**config.mk**
```make
export PLATFORM = asap7
export DESIGN_NAME = cr16_controller
export DESIGN_NICKNAME = d
export VERILOG_FILES = /design/src/rtl/cr16_controller.sv
export SDC_FILE = /design/constraint.sdc
export NUM_CORES = 1
export LEC_CHECK = 0
export BUFFER_PORTS_ARGS = -buffer_cell BUFx2_ASAP7_75t_R
export CELL_PAD_IN_SITES_DETAIL_PLACEMENT = 1
export CELL_PAD_IN_SITES_GLOBAL_PLACEMENT = 1
export CORE_AREA = 1 1 10.9 8.2
export CORNER = WC
export DETAILED_ROUTE_END_ITERATION = 12
export DIE_AREA = 0 0 11.9 9.2
export HOLD_SLACK_MARGIN = 15.0
export PLACE_DENSITY = 0.91
export RECOVER_POWER = 100
export SLEW_MARGIN = 20
export SYNTH_ARGS = -nofsm -noshare
export SYNTH_HDL_FRONTEND = slang
export SYNTH_SLANG_ARGS = --single-unit
export TNS_END_PERCENT = 1
```
**constraint.sdc**
```tcl
# times in ps, capacitances in fF
create_clock -name I_CLK -period 591 [get_ports I_CLK]
set_clock_uncertainty 5 [all_clocks]
set_input_delay 0 -clock I_CLK [delete_from_list [all_inputs] [get_ports I_CLK]]
set_output_delay 0 -clock I_CLK [all_outputs]
set_load 10 [all_outputs]
```
**src/rtl/cr16_controller.sv**
```systemverilog
// cr16_controller: multi-cycle fetch/decode/execute control unit for the CR16 datapath.
// Optional `define SINGLE_STEP_EN adds I_STEP and a STEP_WAIT state between instructions.
module cr16_controller #(
  parameter int                  PC_WIDTH = 8,
  parameter logic [PC_WIDTH-1:0] RESET_PC = '0
) (
  input  logic                I_CLK,
  input  logic                I_NRESET,
  input  logic                I_START,
`ifdef SINGLE_STEP_EN
  input  logic                I_STEP,
`endif
  output logic [PC_WIDTH-1:0] O_IMEM_ADDRESS,
  output logic                O_IMEM_READ,
  input  logic [15:0]         I_IMEM_DATA,
  input  logic                I_IMEM_VALID,
  output logic                O_DATAPATH_NRESET,
  output logic [15:0]         O_REG_WRITE_ENABLE,
  output logic [3:0]          O_REG_A_SELECT,
  output logic [3:0]          O_REG_B_SELECT,
  output logic [15:0]         O_IMMEDIATE,
  output logic                O_IMMEDIATE_SELECT,
  output logic [3:0]          O_OPCODE,
  output logic [PC_WIDTH-1:0] O_PC,
  output logic                O_BUSY,
  output logic                O_HALTED
);

  typedef enum logic [2:0] {
    S_IDLE,
    S_CLEAR,
    S_FETCH,
    S_DECODE,
    S_EXECUTE,
    S_HALTED
`ifdef SINGLE_STEP_EN
    , S_STEP_WAIT
`endif
  } state_t;

  localparam logic [PC_WIDTH-1:0] PC_ONE = {{(PC_WIDTH-1){1'b0}}, 1'b1};

  state_t              r_state;
  state_t              w_next_state;
  state_t              w_after_instr;
  logic [PC_WIDTH-1:0] r_pc;
  logic [15:0]         r_ir;
  logic [3:0]          w_class;
  logic [3:0]          w_rdest;
  logic [3:0]          w_ext;
  logic [3:0]          w_rsrc;

  assign w_class = r_ir[15:12];
  assign w_rdest = r_ir[11:8];
  assign w_ext   = r_ir[7:4];
  assign w_rsrc  = r_ir[3:0];

  assign O_IMEM_ADDRESS = r_pc;
  assign O_PC           = r_pc;

`ifdef SINGLE_STEP_EN
  assign w_after_instr = S_STEP_WAIT;
`else
  assign w_after_instr = S_FETCH;
`endif

  always_ff @(posedge I_CLK or negedge I_NRESET) begin
    if (!I_NRESET) begin
      r_state <= S_IDLE;
      r_pc    <= RESET_PC;
      r_ir    <= 16'h0000;
    end else begin
      r_state <= w_next_state;
      if (r_state == S_CLEAR) begin
        r_pc <= RESET_PC;
      end else if (r_state == S_EXECUTE) begin
        r_pc <= r_pc + PC_ONE;
      end
      if (r_state == S_FETCH && I_IMEM_VALID) begin
        r_ir <= I_IMEM_DATA;
      end
    end
  end

  always_comb begin
    w_next_state = r_state;
    case (r_state)
      S_IDLE:    if (I_START) w_next_state = S_CLEAR;
      S_CLEAR:   w_next_state = w_after_instr;
      S_FETCH:   if (I_IMEM_VALID) w_next_state = S_DECODE;
      S_DECODE:  w_next_state = (w_class == 4'hF) ? S_HALTED : S_EXECUTE;
      S_EXECUTE: w_next_state = w_after_instr;
      S_HALTED:  if (I_START) w_next_state = S_CLEAR;
`ifdef SINGLE_STEP_EN
      S_STEP_WAIT: if (I_STEP) w_next_state = S_FETCH;
`endif
      default:   w_next_state = S_IDLE;
    endcase
  end

  // Moore outputs: operand controls are presented in both DECODE and EXECUTE so the
  // datapath sees stable selects a cycle before the write strobe.
  always_comb begin
    O_DATAPATH_NRESET  = 1'b1;
    O_IMEM_READ        = 1'b0;
    O_REG_WRITE_ENABLE = 16'h0000;
    O_REG_A_SELECT     = 4'h0;
    O_REG_B_SELECT     = 4'h0;
    O_IMMEDIATE        = 16'h0000;
    O_IMMEDIATE_SELECT = 1'b0;
    O_OPCODE           = 4'h0;
    O_BUSY             = 1'b0;
    O_HALTED           = 1'b0;
    case (r_state)
      S_CLEAR: begin
        O_DATAPATH_NRESET = 1'b0;
        O_BUSY            = 1'b1;
      end
      S_FETCH: begin
        O_IMEM_READ = 1'b1;
        O_BUSY      = 1'b1;
      end
      S_DECODE, S_EXECUTE: begin
        O_BUSY = 1'b1;
        if (w_class != 4'hF) begin
          O_REG_A_SELECT = w_rdest;
          if (w_class == 4'h0) begin
            O_REG_B_SELECT = w_rsrc;
            O_OPCODE       = w_ext;
          end else begin
            O_IMMEDIATE        = {{8{r_ir[7]}}, r_ir[7:0]};
            O_IMMEDIATE_SELECT = 1'b1;
            O_OPCODE           = (w_class == 4'h1) ? 4'h0 : w_class;
          end
          if (r_state == S_EXECUTE) begin
            O_REG_WRITE_ENABLE = 16'h0001 << w_rdest;
          end
        end
      end
      S_HALTED: O_HALTED = 1'b1;
`ifdef SINGLE_STEP_EN
      S_STEP_WAIT: O_BUSY = 1'b1;
`endif
      default: ;
    endcase
  end

endmodule

```
**asap7_excerpts/config.mk**
```make
# Excerpt of asap7/config.mk
# A value set with ?= is a default, which the design's own settings replace.
export DONT_USE_CELLS          = *x1p*_ASAP7* *xp*_ASAP7*
export DONT_USE_CELLS          += SDF* ICG*
export IO_PLACER_H             ?= M4
export IO_PLACER_V             ?= M5
export PLACE_DENSITY ?= 0.60
export MIN_ROUTING_LAYER       ?= M2
export MIN_CLK_ROUTING_LAYER   ?= M4
export MAX_ROUTING_LAYER       ?= M7
```
**asap7_excerpts/tech.lef**
```lef
# Excerpt of asap7/lef/asap7_tech_1x_201209.lef
LAYER M1
  TYPE ROUTING ;
  DIRECTION VERTICAL ;
  PITCH 0.036 ;
  WIDTH 0.018 ;
END M1
LAYER M2
  TYPE ROUTING ;
  DIRECTION HORIZONTAL ;
  WIDTH 0.018 ;
  PITCH 0.045 0.036 ;
END M2
LAYER M3
  TYPE ROUTING ;
  DIRECTION VERTICAL ;
  PITCH 0.036 ;
  WIDTH 0.018 ;
END M3
LAYER M4
  TYPE ROUTING ;
  DIRECTION HORIZONTAL ;
  PITCH 0.048 ;
  WIDTH 0.024 ;
END M4
LAYER M5
  TYPE ROUTING ;
  DIRECTION VERTICAL ;
  PITCH 0.048 ;
  WIDTH 0.024 ;
END M5
LAYER M6
  TYPE ROUTING ;
  DIRECTION HORIZONTAL ;
  PITCH 0.064 ;
  WIDTH 0.032 ;
END M6
LAYER M7
  TYPE ROUTING ;
  DIRECTION VERTICAL ;
  PITCH 0.064 ;
  WIDTH 0.032 ;
  TYPE ROUTING ;
  DIRECTION VERTICAL ;
END M7
# Excerpt of asap7/lef/asap7sc7p5t_28_R_1x_220121a.lef
SITE asap7sc7p5t
  CLASS CORE ;
  SIZE 0.054 BY 0.270 ;
END asap7sc7p5t
```
**asap7_excerpts/setRC.tcl**
```tcl
# Excerpt of asap7/setRC.tcl
# Resistance in kohm and capacitance in fF, per um of wire. Final timing uses extracted values instead.
set_layer_rc -layer M2 -resistance 4.62311E-02 -capacitance 1.84542E-01
set_layer_rc -layer M3 -resistance 3.63251E-02 -capacitance 1.53955E-01
set_layer_rc -layer M4 -resistance 2.03083E-02 -capacitance 1.89434E-01
set_layer_rc -layer M5 -resistance 1.93005E-02 -capacitance 1.71593E-01
set_layer_rc -layer M6 -resistance 1.18619E-02 -capacitance 1.76146E-01
set_layer_rc -layer M7 -resistance 1.25311E-02 -capacitance 1.47030E-01
set_wire_rc -signal -resistance 3.23151E-02 -capacitance 1.73323E-01
set_wire_rc -clock -resistance 5.13971E-02 -capacitance 1.44549E-01
```
**asap7_excerpts/cells.lib**
```liberty
/* Parts of the Liberty data used for synthesis and timing (excerpt, values as in the source).
   Cells: for some kinds of gate, the type with the most instances after synthesis. Some cells of
   the worst setup path after layout are included. Delay tables are given for some arcs of that
   path. Where several tables fit an arc's edges, the slowest sets its delay; tables that set no
   delay on this path are left out. Units and nominal conditions, the same in each file, are given
   once. Everything else is left out. */
/* asap7/lib/NLDM/asap7sc7p5t_AO_RVT_SS_nldm_211120.lib.gz */
library (asap7sc7p5t_AO_RVT_SS_nldm_211120) {
  delay_model : table_lookup;
  capacitive_load_unit (1,ff);
  leakage_power_unit : "1pW";
  time_unit : "1ps";
  voltage_unit : "1V";
  input_threshold_pct_fall : 50;
  input_threshold_pct_rise : 50;
  nom_temperature : 100;
  nom_voltage : 0.63;
  output_threshold_pct_fall : 50;
  output_threshold_pct_rise : 50;
  slew_lower_threshold_pct_fall : 10;
  slew_lower_threshold_pct_rise : 10;
  slew_upper_threshold_pct_fall : 90;
  slew_upper_threshold_pct_rise : 90;
  operating_conditions (PVT_0P63V_100C) {
    process : 1;
    temperature : 100;
    voltage : 0.63;
  }
  lu_table_template (delay_template_7x7_x1) {
    variable_1 : input_net_transition;
    variable_2 : total_output_net_capacitance;
  }
  cell (AO21x1_ASAP7_75t_R) {
    area : 0.08748;
    leakage_power () {
      value : 1595.57;
    }
    pin (Y) {
      direction : output;
      function : "(A1 * A2) + (B)";
    }
    pin (A1) {
      direction : input;
      capacitance : 0.514506;
      rise_capacitance : 0.514506;
      fall_capacitance : 0.50706;
    }
    pin (A2) {
      direction : input;
      capacitance : 0.528252;
      rise_capacitance : 0.528014;
      fall_capacitance : 0.528252;
    }
    pin (B) {
      direction : input;
      capacitance : 0.529141;
      rise_capacitance : 0.525341;
      fall_capacitance : 0.529141;
    }
  }
  cell (AO221x2_ASAP7_75t_R) {
    area : 0.16038;
    pin (Y) {
      direction : output;
      function : "(A1 * A2) + (B1 * B2) + (C)";
      timing () {
        related_pin : "A1";
        timing_sense : positive_unate;
        timing_type : combinational;
        when : "(A2 * B1 * !B2 * !C)";
        cell_fall (delay_template_7x7_x1) {
          index_1 ("5, 10, 20, 40, 80, 160, 320");
          index_2 ("1.44, 2.88, 5.76, 11.52, 23.04, 46.08, 92.16");
          values ( \
            "54.1087, 60.4995, 70.6374, 87.3242, 116.917, 173.368, 285.14", \
            "55.4437, 61.8627, 71.9784, 88.6321, 118.251, 174.686, 286.465", \
            "57.5236, 63.9247, 74.0529, 90.7635, 120.359, 176.817, 288.585", \
            "61.1907, 67.654, 77.7464, 94.4833, 124.091, 180.531, 292.319", \
            "67.8065, 74.2888, 84.4557, 101.196, 130.833, 187.271, 299.04", \
            "77.1607, 83.9795, 94.5751, 111.599, 141.664, 198.239, 309.849", \
            "89.2691, 96.5378, 107.923, 125.852, 156.418, 213.375, 325.276" \
          );
        }
      }
    }
    pin (A1) {
      direction : input;
      capacitance : 0.436488;
      rise_capacitance : 0.432313;
      fall_capacitance : 0.436488;
    }
    pin (A2) {
      direction : input;
      capacitance : 0.404571;
      rise_capacitance : 0.403879;
      fall_capacitance : 0.404571;
    }
    pin (B1) {
      direction : input;
      capacitance : 0.483565;
      rise_capacitance : 0.483267;
      fall_capacitance : 0.483565;
    }
    pin (B2) {
      direction : input;
      capacitance : 0.450588;
      rise_capacitance : 0.450588;
      fall_capacitance : 0.446798;
    }
    pin (C) {
      direction : input;
      capacitance : 0.447812;
      rise_capacitance : 0.443898;
      fall_capacitance : 0.447812;
    }
  }
}
/* asap7/lib/NLDM/asap7sc7p5t_INVBUF_RVT_SS_nldm_220122.lib.gz */
library (asap7sc7p5t_INVBUF_RVT_SS_nldm_211120) {
  lu_table_template (delay_template_7x7_x1) {
    variable_1 : input_net_transition;
    variable_2 : total_output_net_capacitance;
  }
  cell (BUFx2_ASAP7_75t_R) {
    area : 0.0729;
    leakage_power () {
      value : 1885.9;
    }
    pin (Y) {
      direction : output;
      function : "A";
      timing () {
        related_pin : "A";
        timing_sense : positive_unate;
        timing_type : combinational;
        cell_fall (delay_template_7x7_x1) {
          index_1 ("5, 10, 20, 40, 80, 160, 320");
          index_2 ("1.44, 2.88, 5.76, 11.52, 23.04, 46.08, 92.16");
          values ( \
            "27.6902, 32.3373, 40.2369, 54.6986, 82.7959, 138.678, 250.223", \
            "29.3422, 33.9744, 41.8852, 56.3616, 84.4575, 140.361, 251.908", \
            "32.9584, 37.607, 45.5072, 60.0092, 88.1342, 144.035, 255.588", \
            "39.9892, 44.6455, 52.5143, 66.8659, 94.9252, 150.788, 262.339", \
            "51.0861, 56.051, 64.2226, 78.8034, 106.827, 162.144, 273.686", \
            "65.5947, 71.0918, 79.6918, 94.6481, 122.853, 178.479, 288.892", \
            "84.2326, 90.3932, 99.7744, 115.247, 143.56, 199.475, 310.949" \
          );
        }
      }
    }
    pin (A) {
      direction : input;
      capacitance : 0.5065;
      rise_capacitance : 0.5065;
      fall_capacitance : 0.506375;
    }
  }
}
/* asap7/lib/NLDM/asap7sc7p5t_SEQ_RVT_SS_nldm_220123.lib */
library (asap7sc7p5t_SEQ_RVT_SS_nldm_220123) {
  cell (DFFASRHQNx1_ASAP7_75t_R) {
    area : 0.37908;
    leakage_power () {
      value : 4004.39;
    }
    pin (QN) {
      direction : output;
      function : "IQN";
    }
    pin (CLK) {
      direction : input;
      capacitance : 0.433982;
      rise_capacitance : 0.433982;
      fall_capacitance : 0.433396;
    }
    pin (D) {
      direction : input;
      capacitance : 0.527811;
      rise_capacitance : 0.527811;
      fall_capacitance : 0.521693;
    }
    pin (RESETN) {
      direction : input;
      capacitance : 0.704025;
      rise_capacitance : 0.704025;
      fall_capacitance : 0.701066;
    }
    pin (SETN) {
      direction : input;
      capacitance : 1.02641;
      rise_capacitance : 1.02641;
      fall_capacitance : 1.0259;
    }
    ff (IQN,IQNN) {
      clear : "!SETN";
      clocked_on : "CLK";
      next_state : "!D";
      preset : "!RESETN";
    }
  }
}
/* asap7/lib/NLDM/asap7sc7p5t_SIMPLE_RVT_SS_nldm_211120.lib.gz */
library (asap7sc7p5t_SIMPLE_RVT_SS_nldm_211120) {
  lu_table_template (delay_template_7x7_x1) {
    variable_1 : input_net_transition;
    variable_2 : total_output_net_capacitance;
  }
  cell (NOR2x1_ASAP7_75t_R) {
    area : 0.08748;
    leakage_power () {
      value : 1352.53;
    }
    pin (Y) {
      direction : output;
      function : "(!A * !B)";
      timing () {
        related_pin : "B";
        timing_sense : negative_unate;
        timing_type : combinational;
        cell_rise (delay_template_7x7_x1) {
          index_1 ("5, 10, 20, 40, 80, 160, 320");
          index_2 ("0.72, 1.44, 2.88, 5.76, 11.52, 23.04, 46.08");
          values ( \
            "12.1889, 16.9342, 26.1668, 44.5129, 81.1016, 154.208, 300.317", \
            "13.4956, 18.2622, 27.5688, 45.9378, 82.7083, 155.675, 301.895", \
            "16.5138, 21.2471, 30.6211, 48.9933, 85.4895, 158.619, 304.702", \
            "20.4932, 26.8619, 36.9603, 55.316, 91.9271, 164.929, 310.919", \
            "25.4163, 33.7926, 47.462, 68.3238, 104.858, 177.894, 323.032", \
            "30.898, 42.3245, 60.5409, 88.2329, 130.883, 203.894, 349.498", \
            "36.5327, 51.5052, 75.9461, 112.316, 169.817, 256.109, 400.973" \
          );
        }
      }
    }
    pin (A) {
      direction : input;
      capacitance : 0.940205;
      rise_capacitance : 0.913092;
      fall_capacitance : 0.940205;
    }
    pin (B) {
      direction : input;
      capacitance : 0.955654;
      rise_capacitance : 0.955654;
      fall_capacitance : 0.953931;
    }
  }
}
```
Use of the excerpt's cells after synthesis

Cells by type:

| cell                          | count | area of all instances (um^2) |
|---|---|---|
| NOR2x1                        | 45    | 3.937 |
| AO21x1                        | 30    | 2.624 |
| DFFASRHQNx1                   | 27    | 10.235 |
| BUFx2                         | 25    | 1.822 |
| types not in the excerpt (24) | 87    | 7.946 |
| total                         | 214   | 26.565 |

Slew, load and delay along the final worst setup path

Loads are pin plus wire capacitance. Wire resistance can move a delay away from a plain table lookup.

Kind: flip-flop to output port
Launch clock arrival: 79.8 ps

Arcs:

| cell        | arc     | edge in and out | input wire delay (ps) | input slew (ps) | fanout | load (fF) | cell delay (ps) |
|---|---|---|---|---|---|---|---|
| DFFASRHQNx1 | CLK->QN | rise->fall      | 0.0                   | 76.6            | 2      | 1.20      | 109.1 |
| BUFx2       | A->Y    | fall->fall      | 0.1                   | 41.1            | 14     | 10.27     | 63.5 |
| OR2x2       | A->Y    | fall->fall      | 1.6                   | 61.5            | 5      | 3.99      | 57.0 |
| AO221x2     | A1->Y   | fall->fall      | 0.3                   | 31.9            | 9      | 9.72      | 86.6 |
| NOR2x1      | B->Y    | fall->rise      | 2.0                   | 69.3            | 9      | 5.17      | 60.6 |
| BUFx2       | A->Y    | rise->rise      | 0.3                   | 90.0            | 1      | 10.57     | 78.6 |

Arrival: 541.3 ps
Required time: 586.0 ps
Slack: 44.7 ps

==> key figures <==
Outcome
  • Status: finished, final reports clean

Timing
  • Slew HR: 0.314
  • Tcrit/Tclk final: 0.924
  • Setup violations, final: 0
  • Pins over their slew limit: 0
  • Setup TNS: 0 ps
  • Unrepaired setup endpoints after global routing: false
  • Fmax: 1830 MHz
  • Min cycle time layout: 546 ps
  • Hold Vio Cnt, Final: 0
  • Worst-Margin Slew: 220 ps

Clock tree
  • Clock latency on the worst-skew pair: 80 ps
  • Maximum clock path buffer count: 2
  • CTS tree: done
  • Clock net sink count: 27
  • TritonCTS buffer count: 3
  • Clk pin slew, worst setup/hold paths: 77 ps
  • H-tree Lvls: 1
  • CTS root buffer: BUFx2

Die
  • Die footprint: 109 um2
  • Die Ht: 9.20 um
  • Die width: 11.9 um
  • FP Rows: 26
  • # IOs: 85
  • Core ar.: 69.0 um2
  • Initial Util: 0.385

Drt
  • DRT iter0 DRCs: 61
  • Detailed-router iteration count before antenna repair: 3
  • Vias per cell: 6.11
  • WL/cell: 1.93 um
  • Drt total wl: 832 um
  • DRC: 0
  • Final ANT Viol Nets: 0
  • Vias after detailed routing: 2629

Finish
  • Final core utilization: 0.571
  • Layout net count: 399
  • ANT cells: 0
  • # fillers: 581
  • Area growth, synth to finish: 48.3%
  • Most common cell after layout, fill and taps aside: BUFx2
  • Multi-input logic area: 13.6 um2
  • Register area: 10.2 um2
  • Share of layout cells above drive strength 1: 0.500
  • Post-Layout Cell Count: 430
  • Final Cell Area: 39.4 um2
  • Most frequent cells in the layout: BUFx2 (164), NOR2x1 (45), AO21x1 (30)

Placed design
  • Gp weighted congestion: 0.558
  • Inst Count DP: 353
  • Dpl cell area: 33.7 um2
  • Detailed Place HPWL: 506 um
  • # port buffers: 84

Power
  • Switching share of power: 0.559
  • Sequential Power Share: 0.250
  • Clock power share: 0.062
  • Sw Pwr: 207 uW
  • Peak supply drop: 2.32 mV
  • Internal Power: 163 uW
  • Pwr dens: 9420 nW/um2
  • Logic gate share of total power: 0.688
  • Leak: 464 nW

Critical path
  • Startpoint types: flop
  • Crit path DAT: 541 ps
  • Worst endpoint required time: 586 ps
  • Crit path kind: flop to primary output
  • Critical Path Sink Type: primary output
  • Critical path fanouts, max: 14

Global routing
  • Largest net degree at the start of global routing: 33
  • Gr ovfl total: 0
  • Total GRT Usage: 0.0937
  • Number of global-route vias before repair: 2640
  • First-pass GRT wire length: 1.30 mm

Hold path
  • Worst hold path class: primary input to async pin

Synthesis
  • Post-Syn Area: 26.6 um2
  • YS warnings: 1
  • Ys async rst share: 1.00
  • Number of synthesized register bits: 27
  • Synth top area cells: DFFASRHQNx1 (39%), NOR2x1 (15%), AO21x1 (9.9%)
  • Area leader, netlist: DFFASRHQNx1
  • Share of the synthesized area in the top cell type: 0.385
  • Top FF cell, synth: DFFASRHQNx1
  • Netlist cell types: 28
  • Mean Syn Cell Area: 0.124 um2
  • Seq/Total Area, Yosys: 0.385
  • Synthesized netlist cell count: 214

Flow run
  • Number of max-cap violations: 0
## critical path, cell delays in order, from the launching register on
cell         delay [ps]
DFFASRHQNx1         109
BUFx2                63
OR2x2                57
AO221x2              87
NOR2x1               61
BUFx2                79
## routing by layer
metal	vias up	part of all wire	global-route usage	wire length [um]
M4	46	0.089	0.0318	74
M2	1423	0.33	0.184	274
M5	0	0.041	0.0250	34
M1	1007	-	-	-
M7	-	0	0	0
M6	0	0	0	0
M3	153	0.54	0.210	448
## power groups by stage
stage	Clock [mW]	Sequential, mW	Combinational, mW
global route	0.0242	0.0947	0.263
floorplan	0	0.0872	0.205
detailed placement	0	0.0928	0.230
finish	0.0230	0.0929	0.255
CTS	0.0230	0.0919	0.251
global placement	0	0.0923	0.228
## state kept, by name (all words and copies together), names as in the netlist
signal          count
r_ir               16
r_state             3
O_IMEM_ADDRESS      8
## kinds of logic after synthesis
family	count (synthesis)	synth area share
other cells	1	0.00165
compound gates	49	0.179
buf+inv	44	0.103
xor+xnor	2	0.0121
flops	27	0.385
simple gates	91	0.318
## what timing repair did
item / CTS / global route
hold buffers: 72 / 1
gates resized for setup: 0 / 1
endpoints found under the setup margin: 0 / 9
hold endpoints to repair: 45 / 1
setup buffers: 0 / 0
## path summary, 6_finish.rpt
path / depth (start not counted) / slack, ps / from / to
worst max-delay path: 5 / 45 / r_state[2]$_DFFE_PN0P_ / O_IMMEDIATE[12]
worst min-delay path: 5 / 23 / I_NRESET / r_ir[0]$_DFFE_PN0P_
worst max register to register: 7 / 48 / r_state[1]$_DFFE_PN0P_ / r_ir[6]$_DFFE_PN0P_
worst min register to register: 1 / 102 / O_IMEM_ADDRESS[7]$_DFFE_PN0P_ / O_IMEM_ADDRESS[7]$_DFFE_PN0P_
max in group asynchronous: 5 / 501 / I_NRESET / r_ir[9]$_DFFE_PN0P_
min in group I_CLK: 7 / 29 / I_START / r_state[2]$_DFFE_PN0P_
## stage by stage
step	hold slack [ps]	setup WS, ps	power, mW
floorplan	-33.2	67.9	0.292
global placement	31.1	127	0.320
detailed placement	31.6	111	0.323
CTS	16.0	6.15	0.366
global route	25.1	25.8	0.382
finish	23.0	44.7	0.371
## cell type report
type                    count  area share
multi-input cells         142       0.344
repair buffers            161       0.298
flip-flops and latches     27       0.260
well taps                  52      0.0385
tie cells                  27      0.0300
inverters                  17      0.0189
clock buffers               4      0.0107
## Yosys cell counts, types with 2 or more instances
library cell   n
AND2x2         4
AND3x1         9
AND4x1        15
AO21x1        30
AO21x2         2
AOI21x1        2
BUFx2         25
BUFx3          2
DFFASRHQNx1   27
INVx1         17
NAND2x1        3
NOR2x1        45
NOR3x1         2
OA211x2        2
OA21x2         8
OR2x2          4
OR3x1          6
Power figures use the tool's default switching activity.
